`src/rtl/input_process_spi_pkg.sv`:
```
// Shared constants for the SPI receive path: default word width, receive FSM
// encoding and error-counter width.
package input_process_spi_pkg;

  localparam int unsigned WIDTH_DEF = 16;
  localparam int unsigned ERR_CNT_W = 8;

  localparam logic [0:0] RX_HUNT  = 1'b0;
  localparam logic [0:0] RX_SHIFT = 1'b1;

endpackage

```
`src/rtl/in_fifo_spi.sv`:
```
// Synchronous word FIFO with synchronous clear, registered fill count and
// full/empty flags. Read data is the head word, valid whenever not empty.
module in_fifo_spi #(
  parameter int unsigned WIDTH = 16,
  parameter int unsigned DEPTH = 16
) (
  input  logic                       CLK,
  input  logic                       clr,
  input  logic                       wr_en,
  input  logic [WIDTH-1:0]           wr_data,
  input  logic                       rd_en,
  output logic [WIDTH-1:0]           rd_data,
  output logic [$clog2(DEPTH):0]     fill,
  output logic                       full,
  output logic                       empty
);
  localparam int unsigned AW = $clog2(DEPTH);
  localparam logic [AW:0] DepthCnt = DEPTH[AW:0];

  logic [WIDTH-1:0] mem_q [DEPTH];
  logic [AW-1:0]    wptr_q, rptr_q;
  logic [AW:0]      fill_q;
  logic             rd_ok, wr_ok;

  assign full  = (fill_q == DepthCnt);
  assign empty = (fill_q == '0);
  assign fill  = fill_q;

  // A write into a full FIFO is accepted only when the head leaves this same cycle.
  assign rd_ok = rd_en && !empty;
  assign wr_ok = wr_en && (!full || rd_ok);

  assign rd_data = mem_q[rptr_q];

  always_ff @(posedge CLK) begin
    if (clr) begin
      wptr_q <= '0;
      rptr_q <= '0;
      fill_q <= '0;
    end else begin
      if (wr_ok) wptr_q <= wptr_q + 1'b1;
      if (rd_ok) rptr_q <= rptr_q + 1'b1;
      unique case ({wr_ok, rd_ok})
        2'b10:   fill_q <= fill_q + 1'b1;
        2'b01:   fill_q <= fill_q - 1'b1;
        default: fill_q <= fill_q;
      endcase
    end
  end

  always_ff @(posedge CLK) begin
    if (wr_ok) mem_q[wptr_q] <= wr_data;
  end

endmodule

```
`src/rtl/input_process_spi.sv`:
```
// SPI receive path: deserializes a strobe-framed bit stream into words, buffers
// them in a FIFO and hands them to the consumer with flow control and error count.
module input_process_spi
  import input_process_spi_pkg::*;
#(
  parameter int unsigned WIDTH       = WIDTH_DEF,
  parameter int unsigned DEPTH       = 16,
  parameter int unsigned STOP_MARGIN = 4
) (
  input  logic                 CLK,
  input  logic                 RST,
  input  logic                 RX_DATA,
  input  logic                 RX_VALID,
  input  logic                 RX_LOAD,
  input  logic                 HOLD,
  output logic [WIDTH-1:0]     DATA,
  output logic                 ENA,
  output logic                 RX_STOP,
  output logic                 FRAME_ERR,
  output logic [ERR_CNT_W-1:0] ERR_CNT,
  output logic [1:0]           state_mon
);
  localparam int unsigned AW = $clog2(DEPTH);
  localparam int unsigned CW = $clog2(WIDTH);
  localparam logic [CW-1:0] CntLast = CW'(WIDTH - 1);
  localparam logic [AW:0]   StopThr = (AW + 1)'(DEPTH - STOP_MARGIN);

  logic [0:0]           rx_state_q, rx_state_d;
  logic [CW-1:0]        cnt_q, cnt_d;
  logic [WIDTH-1:0]     sr_q, sr_d;
  logic                 wr_q, wr_d;
  logic [WIDTH-1:0]     wr_word_q, wr_word_d;
  logic                 shift_err;

  logic [WIDTH-1:0]     data_q;
  logic                 ena_q, rx_stop_q, ferr_q;
  logic [ERR_CNT_W-1:0] err_cnt_q;

  logic [WIDTH-1:0]     fifo_rdata;
  logic [AW:0]          fifo_fill;
  logic                 fifo_full, fifo_empty;
  logic                 pop, drop, err_evt;

  always_comb begin
    rx_state_d = rx_state_q;
    cnt_d      = cnt_q;
    sr_d       = sr_q;
    wr_d       = 1'b0;
    wr_word_d  = wr_word_q;
    shift_err  = 1'b0;
    if (RX_VALID) begin
      if (rx_state_q == RX_HUNT) begin
        if (RX_LOAD) begin
          rx_state_d = RX_SHIFT;
          cnt_d      = '0;
        end
      end else begin
        sr_d = {sr_q[WIDTH-2:0], RX_DATA};
        if (RX_LOAD) begin
          // A strobe always resyncs the bit counter; only a full-length word is kept.
          cnt_d = '0;
          if (cnt_q == CntLast) begin
            wr_d      = 1'b1;
            wr_word_d = sr_d;
          end else begin
            shift_err = 1'b1;
          end
        end else if (cnt_q == CntLast) begin
          shift_err  = 1'b1;
          cnt_d      = '0;
          rx_state_d = RX_HUNT;
        end else begin
          cnt_d = cnt_q + 1'b1;
        end
      end
    end
  end

  assign pop     = !fifo_empty && !HOLD;
  assign drop    = wr_q && fifo_full && !pop;
  assign err_evt = shift_err || drop;

  in_fifo_spi #(
    .WIDTH (WIDTH),
    .DEPTH (DEPTH)
  ) u_fifo (
    .CLK     (CLK),
    .clr     (RST),
    .wr_en   (wr_q && !drop),
    .wr_data (wr_word_q),
    .rd_en   (pop),
    .rd_data (fifo_rdata),
    .fill    (fifo_fill),
    .full    (fifo_full),
    .empty   (fifo_empty)
  );

  always_ff @(posedge CLK) begin
    if (RST) begin
      rx_state_q <= RX_HUNT;
      cnt_q      <= '0;
      sr_q       <= '0;
      wr_q       <= 1'b0;
      wr_word_q  <= '0;
      data_q     <= '0;
      ena_q      <= 1'b0;
      rx_stop_q  <= 1'b0;
      ferr_q     <= 1'b0;
      err_cnt_q  <= '0;
    end else begin
      rx_state_q <= rx_state_d;
      cnt_q      <= cnt_d;
      sr_q       <= sr_d;
      wr_q       <= wr_d;
      wr_word_q  <= wr_word_d;
      ena_q      <= pop;
      if (pop) data_q <= fifo_rdata;
      rx_stop_q  <= (fifo_fill >= StopThr);
      ferr_q     <= err_evt;
      if (err_evt && (err_cnt_q != '1)) err_cnt_q <= err_cnt_q + 1'b1;
    end
  end

  assign DATA      = data_q;
  assign ENA       = ena_q;
  assign RX_STOP   = rx_stop_q;
  assign FRAME_ERR = ferr_q;
  assign ERR_CNT   = err_cnt_q;
  assign state_mon = {fifo_empty, rx_state_q};

endmodule

```
`config.mk`:
```
export PLATFORM = asap7
export DESIGN_NAME = input_process_spi
export DESIGN_NICKNAME = d
export VERILOG_FILES = /design/src/rtl/input_process_spi_pkg.sv /design/src/rtl/in_fifo_spi.sv /design/src/rtl/input_process_spi.sv
export SDC_FILE = /design/constraint.sdc
export NUM_CORES = 1
export LEC_CHECK = 0
export BUFFER_PORTS_ARGS = -buffer_cell BUFx2_ASAP7_75t_R
export CORE_MARGIN = 2.5
export CORE_UTILIZATION = 53
export CORNER = TC
export CTS_CLUSTER_SIZE = 24
export DETAILED_ROUTE_END_ITERATION = 10
export HOLD_SLACK_MARGIN = 8.0
export PLACE_DENSITY = 0.71
export SLEW_MARGIN = 10
export SYNTH_ARGS = -nofsm -noshare
export SYNTH_HDL_FRONTEND = slang
export SYNTH_HIERARCHICAL = 1
export SYNTH_MINIMUM_KEEP_SIZE = 0
export SYNTH_SLANG_ARGS = --single-unit
```
`constraint.sdc`:
```
# times in ps, capacitances in fF
create_clock -name CLK -period 1220 [get_ports CLK]
set_input_delay 183 -clock CLK [delete_from_list [all_inputs] [get_ports CLK]]
set_output_delay 183 -clock CLK [all_outputs]
set_load 2 [all_outputs]
```
==> impl_metrics.prom, run 1 <==
# TYPE chip_impl_metric gauge
chip_impl_metric{name="core_util_final",unit="%"} 55.56
chip_impl_info{name="min-delay-path-class",value="register to register"} 1
chip_impl_metric{name="worst-slew-pin-transition",unit="ps"} 307.9
chip_impl_metric{name="drive_above_1_share",unit="%"} 27.65
chip_impl_metric{name="tot_gr_track_use",unit="%"} 8.026
chip_impl_info{name="result_of_the_run",value="completed"} 1
chip_impl_info{name="setup.worst_path.end",value="u_fifo/fill[3]"} 1
chip_impl_metric{name="clk_path_buf_depth",unit=""} 3
chip_impl_info{name="layout_common_cells",value="335 x DFFHQNx1_ASAP7_75t_R, 280 x NAND2x1_ASAP7_75t_R, 192 x INVx1_ASAP7_75t_R"} 1
chip_impl_metric{name="die_h",unit="um"} 25.63
chip_impl_metric{name="dp_hpwl",unit="um"} 2592
chip_impl_metric{name="max_clock_freq",unit="GHz"} 1.760
chip_impl_metric{name="syn-instance-count",unit=""} 1781
chip_impl_metric{name="power.net_switching",unit="uW"} 119.7
chip_impl_metric{name="floorplan.io_pins",unit=""} 35
chip_impl_metric{name="gr-total-overflow",unit=""} 0
chip_impl_metric{name="synth_fp_nets",unit=""} 1789
chip_impl_metric{name="max-cap-violations",unit=""} 0
chip_impl_metric{name="pwr-share-seq",unit="%"} 55.6
chip_impl_metric{name="max_stage_delay",unit="ps"} 94
chip_impl_metric{name="drcViolationCount",unit=""} 0
chip_impl_metric{name="core",unit="um2"} 416.6
chip_impl_info{name="worst_reg2reg_endpoint",value="u_fifo/fill[3]"} 1
chip_impl_metric{name="p_sw_share",unit="%"} 20.20
chip_impl_metric{name="clkTransAtPathRegs",unit="ps"} 15
chip_impl_metric{name="dr.pass1.iters",unit=""} 4
chip_impl_metric{name="synth_seq_cells",unit=""} 337
chip_impl_metric{name="postCtsHoldBufs",unit=""} 0
chip_impl_metric{name="worst-path-max-fanout",unit=""} 23
chip_impl_metric{name="via_density_per_instance",unit=""} 7.696
chip_impl_metric{name="critPathRequiredTime",unit="ps"} 1312
chip_impl_info{name="path_common_cell",value="INVx1_ASAP7_75t_R"} 1
chip_impl_metric{name="whs",unit="ps"} 57.74
chip_impl_metric{name="drtIter0Drc",unit=""} 303
chip_impl_metric{name="period_share",unit="%"} 46.57
chip_impl_metric{name="wl_m4",unit="um"} 478
chip_impl_info{name="grt_setup_unrepaired",value="no"} 1
chip_impl_metric{name="finalWirelength",unit="um"} 4444
chip_impl_info{name="setup.worst_path.start_class",value="register"} 1
chip_impl_metric{name="antenna-diode-count",unit=""} 0
chip_impl_metric{name="initial_utilization",unit="%"} 54.12
chip_impl_metric{name="timing.clock.skew",unit="ps"} 8.382
chip_impl_metric{name="die_area",unit="um2"} 656.6
chip_impl_metric{name="synth.avg_cell_area",unit="um2"} 0.1266
chip_impl_metric{name="finish.net_count",unit=""} 1736
chip_impl_info{name="holdCritStartpoint",value="ERR_CNT[7]"} 1
chip_impl_info{name="top_layer_used",value="M5"} 1
chip_impl_metric{name="num_vias",unit=""} 14650
chip_impl_metric{name="power.density_cell_area",unit="nW/um2"} 2561
chip_impl_metric{name="gp_routability_congestion",unit=""} 0.5347
chip_impl_metric{name="drt-wirelength-per-cell",unit="um"} 2.334
chip_impl_metric{name="finalHoldViolations",unit=""} 0
chip_impl_metric{name="cp_data_arrival_time",unit="ps"} 660
chip_impl_info{name="critical_path.cell_chain",value="AND5x2, NOR2x1, INVx1, NOR3x2, FAx1, INVx1, FAx1, INVx1, OA211x2, OR3x1, AND3x1"} 1
chip_impl_info{name="cp-end-kind",value="register"} 1
chip_impl_metric{name="post_synthesis_xor_xnor_area_fraction",unit="%"} 0.3621
chip_impl_metric{name="synthDistinctLibCells",unit=""} 33
chip_impl_metric{name="row_count",unit=""} 75
chip_impl_metric{name="cts_inserted_buffers",unit=""} 41
chip_impl_metric{name="clkLatencyLatePin",unit="ps"} 101
chip_impl_metric{name="max_transition_margin",unit="%"} 3.766
chip_impl_metric{name="grt_max_degree",unit=""} 110
chip_impl_metric{name="area_growth_from_synthesis_to_layout",unit="%"} 2.664
chip_impl_metric{name="power.ir.vdd_worst",unit="uV"} 890.2
chip_impl_metric{name="slew_violations",unit=""} 0
chip_impl_metric{name="synth_simple_gate_area_share",unit="%"} 22.27
chip_impl_metric{name="wl_m3",unit="um"} 2090
chip_impl_metric{name="n_fill_cell",unit=""} 2100
chip_impl_metric{name="share_clk_of_total_power",unit="%"} 43.4
chip_impl_metric{name="layout_min_cycle_time",unit="ps"} 568.1
chip_impl_metric{name="ff2ff_path_depth",unit=""} 11
chip_impl_info{name="critical_path.startpoint",value="u_fifo/fill[4]"} 1
chip_impl_info{name="criticalPathCategory",value="register to register"} 1
chip_impl_metric{name="power_leakage",unit="uW"} 0.2425
chip_impl_metric{name="cts_post_setup_buffers_inserted",unit=""} 0
chip_impl_info{name="tritoncts",value="done"} 1
chip_impl_metric{name="fin_total_pwr",unit="uW"} 592.7
chip_impl_metric{name="cts_num_sinks",unit=""} 337
chip_impl_metric{name="cts-resized-gates",unit=""} 0
chip_impl_metric{name="mappedNetlistArea",unit="um2"} 225.5
chip_impl_metric{name="h_tree_levels",unit=""} 2
chip_impl_metric{name="yosys_warnings",unit=""} 33
chip_impl_metric{name="pint",unit="uW"} 472.8
chip_impl_info{name="layout_commonest_cell",value="DFFHQNx1_ASAP7_75t_R"} 1
chip_impl_metric{name="yosysSeqAreaShare",unit="%"} 43.59
chip_impl_metric{name="setup_violations",unit=""} 0
chip_impl_metric{name="comb_power_share",unit="%"} 1.0
chip_impl_metric{name="compound_cell_area_share_of_the_yosys_netlist",unit="%"} 24.59
chip_impl_metric{name="drt-m2-wl",unit="um"} 1813
chip_impl_info{name="clk_root_buffer_cell",value="BUFx4_ASAP7_75t_R"} 1
chip_impl_metric{name="die_width",unit="um"} 25.63
chip_impl_metric{name="setup_total_negative_slack",unit="ps"} 0
chip_impl_metric{name="synth_adder_area_share",unit="%"} 0.1811
chip_impl_info{name="largest_family_of_logic_cells_by_synthesized_area",value="compound AO/OA/AOI/OAI gates"} 1
chip_impl_metric{name="r2r_setup_slack",unit="ps"} 652
chip_impl_metric{name="placement.io_buffers",unit=""} 34
chip_impl_metric{name="antenna_left",unit=""} 0
chip_impl_metric{name="grt_pass1_wl",unit="um"} 6837
chip_impl_info{name="reg2reg_from",value="u_fifo/fill[4]"} 1
chip_impl_info{name="critical_path.slowest_cell",value="NOR2x1_ASAP7_75t_R"} 1
chip_impl_metric{name="grt_pass1_vias",unit=""} 12920
layout make-up:
| type | count | area, um2 | area share (%) |
|---|---|---|---|
| repair buffers | 48 | 3.820 | 1.650 |
| clock buffers | 67 | 9.492 | 4.101 |
| clock inverters | 2 | 0.1458 | 0.06299 |
| inverters | 193 | 8.456 | 3.653 |
| flip-flops and latches | 337 | 98.31 | 42.47 |
| well taps | 150 | 4.374 | 1.890 |
| multi-input cells | 1107 | 106.9 | 46.17 |
power groups by stage:
stage | clock network, uW | registers [uW] | logic [uW]
2_1_floorplan | 0 | 340 | 5.36
3_3_place_gp | 0 | 340 | 5.58
3_5_place_dp | 0 | 340 | 5.65
4_1_cts | 259 | 330 | 5.67
5_1_grt | 270 | 329 | 5.98
6_report | 257 | 330 | 5.68
sequential cells by signal, indices dropped and copies added, names as in the netlist, 4 cells and up, named ones only:
register / flops
u_fifo/mem_q: 256
DATA: 16
wr_word_q: 16
sr_q: 15
ERR_CNT: 8
u_fifo/fill: 5
cnt_q: 4
u_fifo/rptr_q: 4
u_fifo/wptr_q: 4
per-layer routing:
metal	GRT usage, %	vias to the layer above
M1	-	5761
M4	2.576	76
M3	15.69	760
M5	1.081	0
M7	0	-
M6	0	0
M2	19.63	8057
stage by stage:
step | setup slack, ps | std cells | cell area, um2
after floorplan | 651.2 | 1781 | 225.5
after global placement | 611.7 | 1835 | 221.8
after detailed placement | 600.9 | 1835 | 221.8
after CTS | 661.1 | 1904 | 231.5
after global routing | 637.3 | 1904 | 231.5
final | 651.9 | 1904 | 231.5
synth_stat cells (all sizes together):
cell type,number,area [um2]
AO211,2,0.4666
NOR2,135,11.81
NOR3,1,0.2916
AOI211,5,0.8748
OR3,64,5.599
OA211,166,19.36
INV,193,8.442
OA33,1,0.1458
XNOR2,3,0.4957
AND2,16,1.458
BUF,144,11.88
OR4,11,1.152
FA,2,0.4082
NAND2,280,24.49
AND5,1,0.2916
AO21,186,16.27
DFFHQN,337,98.27
AO221,1,0.1458
AND3,34,3.062
OR2,20,1.750
AOI21,3,0.3499
OAI21,25,2.916
XOR2,2,0.3208
AND4,3,0.3062
OA21,146,14.90
cells by family after synthesis:
logic type | Yosys count
compound gates | 535
xor+xnor | 5
fa+ha+maj | 2
buf+inv | 337
flops | 337
simple gates | 565
worst max-delay path: cells and delay by family, from the launching register on:
family | cells | cell delay [ps]
buf+inv | 3 | 106
simple gates | 5 | 256
flops | 1 | 72
fa+ha+maj | 2 | 69
compound gates | 1 | 41
how the worst min path moves through the flow:
stage                 endpoint  slack, ps  cells past startpoint
floorplan           ERR_CNT[7]         55                      1
global placement    ERR_CNT[7]         58                      1
detailed placement  ERR_CNT[7]         59                      1
CTS                 ERR_CNT[7]         59                      1
global route        ERR_CNT[7]         59                      1
finish              ERR_CNT[7]         58                      1
(Power assumes the default switching activity.)
==> run 2, diff against run 1 <==
Clock period 1220 ps to 570 ps, I/O delays scaled along.
==> impl_metrics.prom, run 2 (synthesis results as in run 1) <==
# TYPE chip_impl_metric gauge
chip_impl_metric{name="clkLatencyLatePin",unit="ps"} 100
chip_impl_metric{name="placement.io_buffers",unit=""} 34
chip_impl_metric{name="dp_hpwl",unit="um"} 2572
chip_impl_metric{name="layout_min_cycle_time",unit="ps"} 462.0
chip_impl_metric{name="finalWirelength",unit="um"} 4404
chip_impl_metric{name="grt_pass1_wl",unit="um"} 6739
chip_impl_metric{name="initial_utilization",unit="%"} 54.12
chip_impl_metric{name="period_share",unit="%"} 81.05
chip_impl_info{name="global_route.peak_usage_layer",value="M2"} 1
chip_impl_metric{name="dr.pass1.iters",unit=""} 4
chip_impl_metric{name="grt_pass1_vias",unit=""} 12750
chip_impl_metric{name="cts_inserted_buffers",unit=""} 41
chip_impl_info{name="grt_setup_unrepaired",value="no"} 1
chip_impl_metric{name="drcViolationCount",unit=""} 0
chip_impl_info{name="criticalPathCategory",value="register to register"} 1
chip_impl_metric{name="max_stage_delay",unit="ps"} 109
chip_impl_info{name="setup.worst_path.start_class",value="register"} 1
chip_impl_info{name="tritoncts",value="done"} 1
chip_impl_metric{name="pre_cts_slack",unit="ps"} 83.90
chip_impl_metric{name="slew_violations",unit=""} 0
chip_impl_metric{name="gp_routability_congestion",unit=""} 0.5468
chip_impl_info{name="critical_path.cell_chain",value="AND5x2, NOR2x1, BUFx3, NOR2x1, AO211x2, OR4x2, NAND2x1, OA21x2"} 1
chip_impl_metric{name="via_density_per_instance",unit=""} 7.707
chip_impl_metric{name="finish.net_count",unit=""} 1741
chip_impl_info{name="regMostFlops",value="u_fifo/mem_q"} 1
chip_impl_metric{name="m4_usage",unit="%"} 2.494
chip_impl_info{name="layout_common_cells",value="335 x DFFHQNx1_ASAP7_75t_R, 280 x NAND2x1_ASAP7_75t_R, 192 x INVx1_ASAP7_75t_R"} 1
chip_impl_metric{name="antenna-diode-count",unit=""} 0
chip_impl_metric{name="power_leakage",unit="uW"} 0.2451
chip_impl_metric{name="antenna_left",unit=""} 0
chip_impl_metric{name="setup_total_negative_slack",unit="ps"} 0
chip_impl_metric{name="worst-slew-pin-transition",unit="ps"} 216.8
chip_impl_metric{name="die_width",unit="um"} 25.63
chip_impl_metric{name="largest_register_ff_count",unit=""} 256
chip_impl_metric{name="gr-total-overflow",unit=""} 0
chip_impl_metric{name="tot_gr_track_use",unit="%"} 7.938
chip_impl_metric{name="clkTransAtPathRegs",unit="ps"} 16
chip_impl_info{name="layout_commonest_cell",value="DFFHQNx1_ASAP7_75t_R"} 1
chip_impl_metric{name="area_growth_from_synthesis_to_layout",unit="%"} 3.324
chip_impl_metric{name="setup_violations",unit=""} 0
chip_impl_metric{name="h_tree_levels",unit=""} 2
chip_impl_info{name="cp-end-kind",value="register"} 1
chip_impl_metric{name="worst-path-max-fanout",unit=""} 32
chip_impl_info{name="result_of_the_run",value="completed"} 1
chip_impl_metric{name="cts-resized-gates",unit=""} 0
chip_impl_metric{name="gr-usage-m3",unit="%"} 15.28
chip_impl_metric{name="clk_path_buf_depth",unit=""} 3
chip_impl_metric{name="finalHoldViolations",unit=""} 0
chip_impl_metric{name="power.density_cell_area",unit="nW/um2"} 5579
chip_impl_metric{name="drt-wirelength-per-cell",unit="um"} 2.299
chip_impl_metric{name="drtIter0Drc",unit=""} 411
chip_impl_metric{name="die_area",unit="um2"} 656.6
chip_impl_metric{name="die_h",unit="um"} 25.63
chip_impl_metric{name="critPathRequiredTime",unit="ps"} 654
chip_impl_info{name="clk_root_buffer_cell",value="BUFx4_ASAP7_75t_R"} 1
chip_impl_metric{name="power.ir.vdd_worst",unit="uV"} 2141
chip_impl_metric{name="worst_setup_margin",unit="ps"} 108.0
chip_impl_metric{name="cts_num_sinks",unit=""} 337
chip_impl_metric{name="floorplan.io_pins",unit=""} 35
chip_impl_info{name="path_common_cell",value="NOR2x1_ASAP7_75t_R"} 1
chip_impl_metric{name="num_vias",unit=""} 14770
chip_impl_metric{name="max-cap-violations",unit=""} 0
chip_impl_metric{name="drive_above_1_share",unit="%"} 28.14
chip_impl_metric{name="row_count",unit=""} 75
chip_impl_metric{name="grt_util_m2",unit="%"} 19.50
chip_impl_metric{name="max_transition_margin",unit="%"} 32.26
chip_impl_metric{name="core",unit="um2"} 416.6
chip_impl_metric{name="timing.clock.skew",unit="ps"} 6.899
chip_impl_info{name="critical_path.slowest_cell",value="OR4x2_ASAP7_75t_R"} 1
chip_impl_metric{name="max_clock_freq",unit="GHz"} 2.165
chip_impl_metric{name="grt_max_degree",unit=""} 97
chip_impl_metric{name="cts_post_setup_buffers_inserted",unit=""} 0
chip_impl_metric{name="cp_data_arrival_time",unit="ps"} 546
chip_impl_info{name="min-delay-path-class",value="input pin to register"} 1
## run 2: worst max-delay path, delay by kind of cell (launching register included)
family / cells / cell delay, ps
and+or+nand+nor: 5 / 255
DFF: 1 / 70
AOI/OAI and AO/OA: 2 / 66
buffers and inverters: 1 / 44
## run 2: through the flow
step                std cells  cell area, um2  utilization, %  total power (uW)  hold WS [ps]
floorplan                1781           225.5               -             738.3         55.21
global placement         1839           222.4           53.37             739.5         57.50
detailed placement       1839           222.4           53.37             739.6         57.10
CTS                      1916           233.0           55.92              1304         11.60
global route             1916           233.0           55.92              1329         8.763
finish                   1916           233.0           55.92              1300         18.46
## run 2: timing repair
item	in CTS	in global routing
endpoints found under the setup margin	0	0
hold buffers	1	0
endpoints found under the hold margin	4	0
## run 2: cell type report
type                    instances  area [um2]
clock inverters                 1     0.07290
well taps                     150       4.374
fillers                      2084       183.7
inverters                     193       8.456
multi-input cells            1107       106.9
clock buffers                  75       10.45
flip-flops and latches        337       98.31
repair buffers                 53       4.418
## run 2: per-layer routing
metal	wire (um)	part of all wire [%]	vias up
M2	1859	42	8174
M6	0	0	0
M7	0	0	-
M5	87	2.0	0
M4	448	10	86
M1	-	-	5778
M3	2009	46	729
## run 2: where the power goes
group | switching [uW] | total, uW | internal [uW] | leakage, uW
clock | 249 | 582 | 332 | 0.0136
combinational | 7.68 | 12.4 | 4.51 | 0.160
sequential | 2.27 | 706 | 703 | 0.0721
total | 259 | 1300 | 1040 | 0.245
## run 2: final timing paths
| path | startpoint | to | slack, ps | cells after the start |
|---|---|---|---|---|
| setup reg to reg | u_fifo/fill[2] | u_fifo/mem_q[11][15] | 108 | 8 |
| hold / removal | RX_LOAD | rx_state_q | 18 | 3 |
| hold reg to reg | ERR_CNT[7] | ERR_CNT[7] | 58 | 1 |
| setup / recovery | u_fifo/fill[2] | u_fifo/mem_q[11][15] | 108 | 8 |
==> run 3, diff against run 2 <==
Settings changed: ABC_AREA set to 1, PLACE_DENSITY 0.71 to 0.74.
Clock period 570 ps to 370 ps, I/O delays scaled along.
==> impl_metrics.prom, run 3 <==
# TYPE chip_impl_metric gauge
chip_impl_info{name="result_of_the_run",value="finished, violations left"} 1
chip_impl_info{name="violations",value="negative setup slack"} 1
chip_impl_metric{name="placement.io_buffers",unit=""} 34
chip_impl_metric{name="slew_violations",unit=""} 0
chip_impl_metric{name="max_transition_margin",unit="%"} 22.69
chip_impl_metric{name="dp_hpwl",unit="um"} 2973
chip_impl_metric{name="largest_register_ff_count",unit=""} 256
chip_impl_metric{name="placed_cells",unit=""} 2122
chip_impl_metric{name="power.density_cell_area",unit="nW/um2"} 7731
chip_impl_metric{name="die_h",unit="um"} 26.77
chip_impl_metric{name="yosys_warnings",unit=""} 33
chip_impl_metric{name="initial_utilization",unit="%"} 54.25
chip_impl_info{name="grt_setup_unrepaired",value="yes"} 1
chip_impl_metric{name="h_tree_levels",unit=""} 1
chip_impl_info{name="synth.area.top_cells",value="DFFHQNx1_ASAP7_75t_R 39%, OAI21x1_ASAP7_75t_R 13%, OA21x2_ASAP7_75t_R 9.0%"} 1
chip_impl_metric{name="synth.avg_cell_area",unit="um2"} 0.1250
chip_impl_metric{name="grt_max_degree",unit=""} 73
chip_impl_info{name="yosys.area.top_type",value="DFFHQNx1_ASAP7_75t_R"} 1
chip_impl_info{name="reg2reg_from",value="u_fifo/fill[2]"} 1
chip_impl_metric{name="max_clock_freq",unit="GHz"} 2.574
chip_impl_info{name="synth.top_cells.by_count",value="359 x INVx1_ASAP7_75t_R, 337 x DFFHQNx1_ASAP7_75t_R, 284 x OAI21x1_ASAP7_75t_R"} 1
chip_impl_info{name="regMostFlops",value="u_fifo/mem_q"} 1
chip_impl_info{name="count_leader_synth",value="INVx1_ASAP7_75t_R"} 1
chip_impl_metric{name="antenna-diode-count",unit=""} 0
chip_impl_metric{name="p_sw_share",unit="%"} 23.42
chip_impl_metric{name="critPathRequiredTime",unit="ps"} 445
chip_impl_metric{name="drt-wirelength-per-cell",unit="um"} 2.283
chip_impl_metric{name="synth_fp_nets",unit=""} 2018
chip_impl_metric{name="antenna_left",unit=""} 0
chip_impl_info{name="criticalPathCategory",value="register to register"} 1
chip_impl_metric{name="die_area",unit="um2"} 716.6
chip_impl_metric{name="cp_data_arrival_time",unit="ps"} 464
chip_impl_metric{name="via_density_per_instance",unit=""} 7.298
chip_impl_metric{name="pint",unit="uW"} 1594
chip_impl_metric{name="clk_path_buf_depth",unit=""} 3
chip_impl_metric{name="worst_setup_margin",unit="ps"} -18.54
chip_impl_metric{name="grt_pass1_wl",unit="um"} 7231
chip_impl_metric{name="layout.cells.non_filler",unit=""} 2199
chip_impl_metric{name="grt_util_m2",unit="%"} 18.34
chip_impl_info{name="layout_common_cells",value="354 x INVx1_ASAP7_75t_R, 334 x DFFHQNx1_ASAP7_75t_R, 284 x OAI21x1_ASAP7_75t_R"} 1
chip_impl_metric{name="synthDistinctLibCells",unit=""} 30
chip_impl_metric{name="r2r_setup_slack",unit="ps"} -19
chip_impl_metric{name="share_clk_of_total_power",unit="%"} 37.5
chip_impl_metric{name="drcViolationCount",unit=""} 0
chip_impl_metric{name="gr-usage-m3",unit="%"} 16.08
chip_impl_metric{name="gp_routability_congestion",unit=""} 0.5389
chip_impl_info{name="setup.worst_path.start_class",value="register"} 1
chip_impl_metric{name="setup_violations",unit=""} 151
chip_impl_metric{name="wl_m3",unit="um"} 2528
chip_impl_info{name="cp-end-kind",value="register"} 1
chip_impl_metric{name="finalWirelength",unit="um"} 5021
chip_impl_metric{name="worst-slew-pin-transition",unit="ps"} 247.4
chip_impl_metric{name="ff2ff_path_depth",unit=""} 14
chip_impl_metric{name="die_width",unit="um"} 26.77
chip_impl_metric{name="m4_usage",unit="%"} 1.366
chip_impl_metric{name="clkTransAtPathRegs",unit="ps"} 16
chip_impl_info{name="main_synth_ff_type",value="DFFHQNx1_ASAP7_75t_R"} 1
chip_impl_metric{name="floorplan.io_pins",unit=""} 35
chip_impl_info{name="worst_reg2reg_endpoint",value="u_fifo/mem_q[13][8]"} 1
chip_impl_metric{name="clkLatencyLatePin",unit="ps"} 90
chip_impl_metric{name="power.net_switching",unit="uW"} 487.3
chip_impl_metric{name="gr-total-overflow",unit=""} 0
chip_impl_metric{name="core",unit="um2"} 463.0
chip_impl_metric{name="grt_pass1_vias",unit=""} 14430
chip_impl_metric{name="wl_m4",unit="um"} 490
chip_impl_metric{name="timing.clock.skew",unit="ps"} 9.728
chip_impl_metric{name="cts_inserted_buffers",unit=""} 19
chip_impl_metric{name="dr.pass1.iters",unit=""} 4
chip_impl_metric{name="ys_async_sr_fraction",unit="%"} 0
chip_impl_metric{name="tot_gr_track_use",unit="%"} 7.619
chip_impl_info{name="clk_root_buffer_cell",value="BUFx8_ASAP7_75t_R"} 1
chip_impl_metric{name="cts_num_sinks",unit=""} 337
chip_impl_info{name="global_route.peak_usage_layer",value="M2"} 1
chip_impl_info{name="tritoncts",value="done"} 1
chip_impl_metric{name="yosysSeqAreaShare",unit="%"} 39.12
chip_impl_metric{name="synth_seq_cells",unit=""} 337
chip_impl_metric{name="area_growth_from_synthesis_to_layout",unit="%"} 7.162
chip_impl_info{name="worstHoldEndpoint",value="u_fifo/fill[2]"} 1
chip_impl_info{name="critical_path.startpoint",value="u_fifo/fill[2]"} 1
chip_impl_metric{name="comb_power_share",unit="%"} 8.3
chip_impl_metric{name="num_vias",unit=""} 16050
chip_impl_metric{name="setup_total_negative_slack",unit="ps"} -1298
chip_impl_metric{name="design_area",unit="um2"} 269.2
chip_impl_metric{name="worst-path-max-fanout",unit=""} 18
chip_impl_metric{name="synth_top_area_share",unit="%"} 39.12
chip_impl_metric{name="hold_depth",unit=""} 3
chip_impl_metric{name="max-cap-violations",unit=""} 0
chip_impl_metric{name="post_dp_cell_area",unit="um2"} 251.2
chip_impl_info{name="layout_commonest_cell",value="INVx1_ASAP7_75t_R"} 1
chip_impl_metric{name="drive_above_1_share",unit="%"} 29.35
chip_impl_info{name="holdCritStartpoint",value="RST"} 1
chip_impl_metric{name="power_leakage",unit="uW"} 0.2683
chip_impl_metric{name="row_count",unit=""} 79
chip_impl_metric{name="syn-instance-count",unit=""} 2010
chip_impl_metric{name="mappedNetlistArea",unit="um2"} 251.2
chip_impl_info{name="min-delay-path-class",value="input pin to register"} 1
chip_impl_metric{name="power.ir.vdd_worst",unit="uV"} 6610
chip_impl_metric{name="finish.net_count",unit=""} 2038
chip_impl_metric{name="drt-m2-wl",unit="um"} 1928
chip_impl_metric{name="layout_min_cycle_time",unit="ps"} 388.5
chip_impl_metric{name="drtIter0Drc",unit=""} 309
chip_impl_metric{name="period_share",unit="%"} 105.0
chip_impl_metric{name="finalHoldViolations",unit=""} 0
chip_impl_metric{name="pwr-share-seq",unit="%"} 54.2
[run 3: worst max path at each step]
stage                     endpoint  slack (ps)
5_1_grt        u_fifo/mem_q[4][14]         -28
6_report       u_fifo/mem_q[13][8]         -19
2_1_floorplan       u_fifo/fill[3]         -67
3_3_place_gp        u_fifo/fill[3]          -2
3_5_place_dp        u_fifo/fill[3]          -9
4_1_cts             u_fifo/fill[3]          -3
[run 3: cell type report]
type	instances	area, um2
Sequential cell	337	98.33
Clock buffer	29	7.130
Fill cell	2262	193.8
Timing Repair Buffer	149	18.62
Multi-Input combinational cell	1154	123.5
Tap cell	158	4.607
Clock inverter	3	0.5395
Inverter	369	16.48
[run 3: through the flow]
step | hold WS (ps) | utilization, % | worst slack (ps) | power [uW]
2_1_floorplan | 54.03 | - | -67.03 | 1317
3_3_place_gp | 55.31 | 54.26 | -2.485 | 1326
3_5_place_dp | 55.93 | 54.26 | -8.813 | 1329
4_1_cts | 10.16 | 56.07 | -3.267 | 2083
5_1_grt | 11.33 | 58.14 | -27.80 | 2124
6_report | 13.27 | 58.14 | -18.54 | 2081
[run 3: what timing repair did]
item | 4_1_cts | 5_1_grt
pin swaps | 2 | 13
cloned | 0 | 24
setup buffers | 3 | 13
setup endpoints to repair | 161 | 104
hold buffers | 5 | 0
hold endpoints to repair | 4 | 0
resized for setup | 3 | 137
[run 3: routing by layer]
layer | up-vias | part of all wire (%)
M7 | - | 0
M6 | 0 | 0
M5 | 0 | 1.5
M4 | 52 | 9.8
M3 | 829 | 50
M2 | 8836 | 38
M1 | 6332 | -
[run 3: power by group through the flow]
stage | logic [uW] | registers, uW | clock network, uW
final | 173 | 1130 | 780
after global routing | 182 | 1130 | 813
after CTS | 168 | 1130 | 785
after detailed placement | 166 | 1160 | 0
after global placement | 164 | 1160 | 0
after floorplan | 156 | 1160 | 0
[run 3: kinds of logic (layout without fill, tap and decap cells)]
logic type | count (synthesis) | after routing | share of synthesized area [%]
AOI/OAI and AO/OA | 711 | 711 | 29.76
and+or+nand+nor | 435 | 435 | 17.80
xor gates and xnor gates | 6 | 6 | 0.3831
DFF | 337 | 337 | 39.12
buffers and inverters | 519 | 550 | 12.78
adders and majority gates | 2 | 2 | 0.1625
[run 3: worst max-delay path: stages (launching register included)]
cell and delay [ps]:
DFFHQNx1_ASAP7_75t_R 61, NAND2x2_ASAP7_75t_R 26, NOR2x2_ASAP7_75t_R 15, AND2x4_ASAP7_75t_R 22
NOR2x2_ASAP7_75t_R 12, NOR2x1_ASAP7_75t_R 16, NOR2x1_ASAP7_75t_R 18, BUFx3_ASAP7_75t_R 22
OAI21x1_ASAP7_75t_R 11, BUFx6f_ASAP7_75t_R 23, BUFx4_ASAP7_75t_R 31, OR3x1_ASAP7_75t_R 38
BUFx10_ASAP7_75t_R 34, NAND2x1_ASAP7_75t_R 22, OAI21x1_ASAP7_75t_R 13
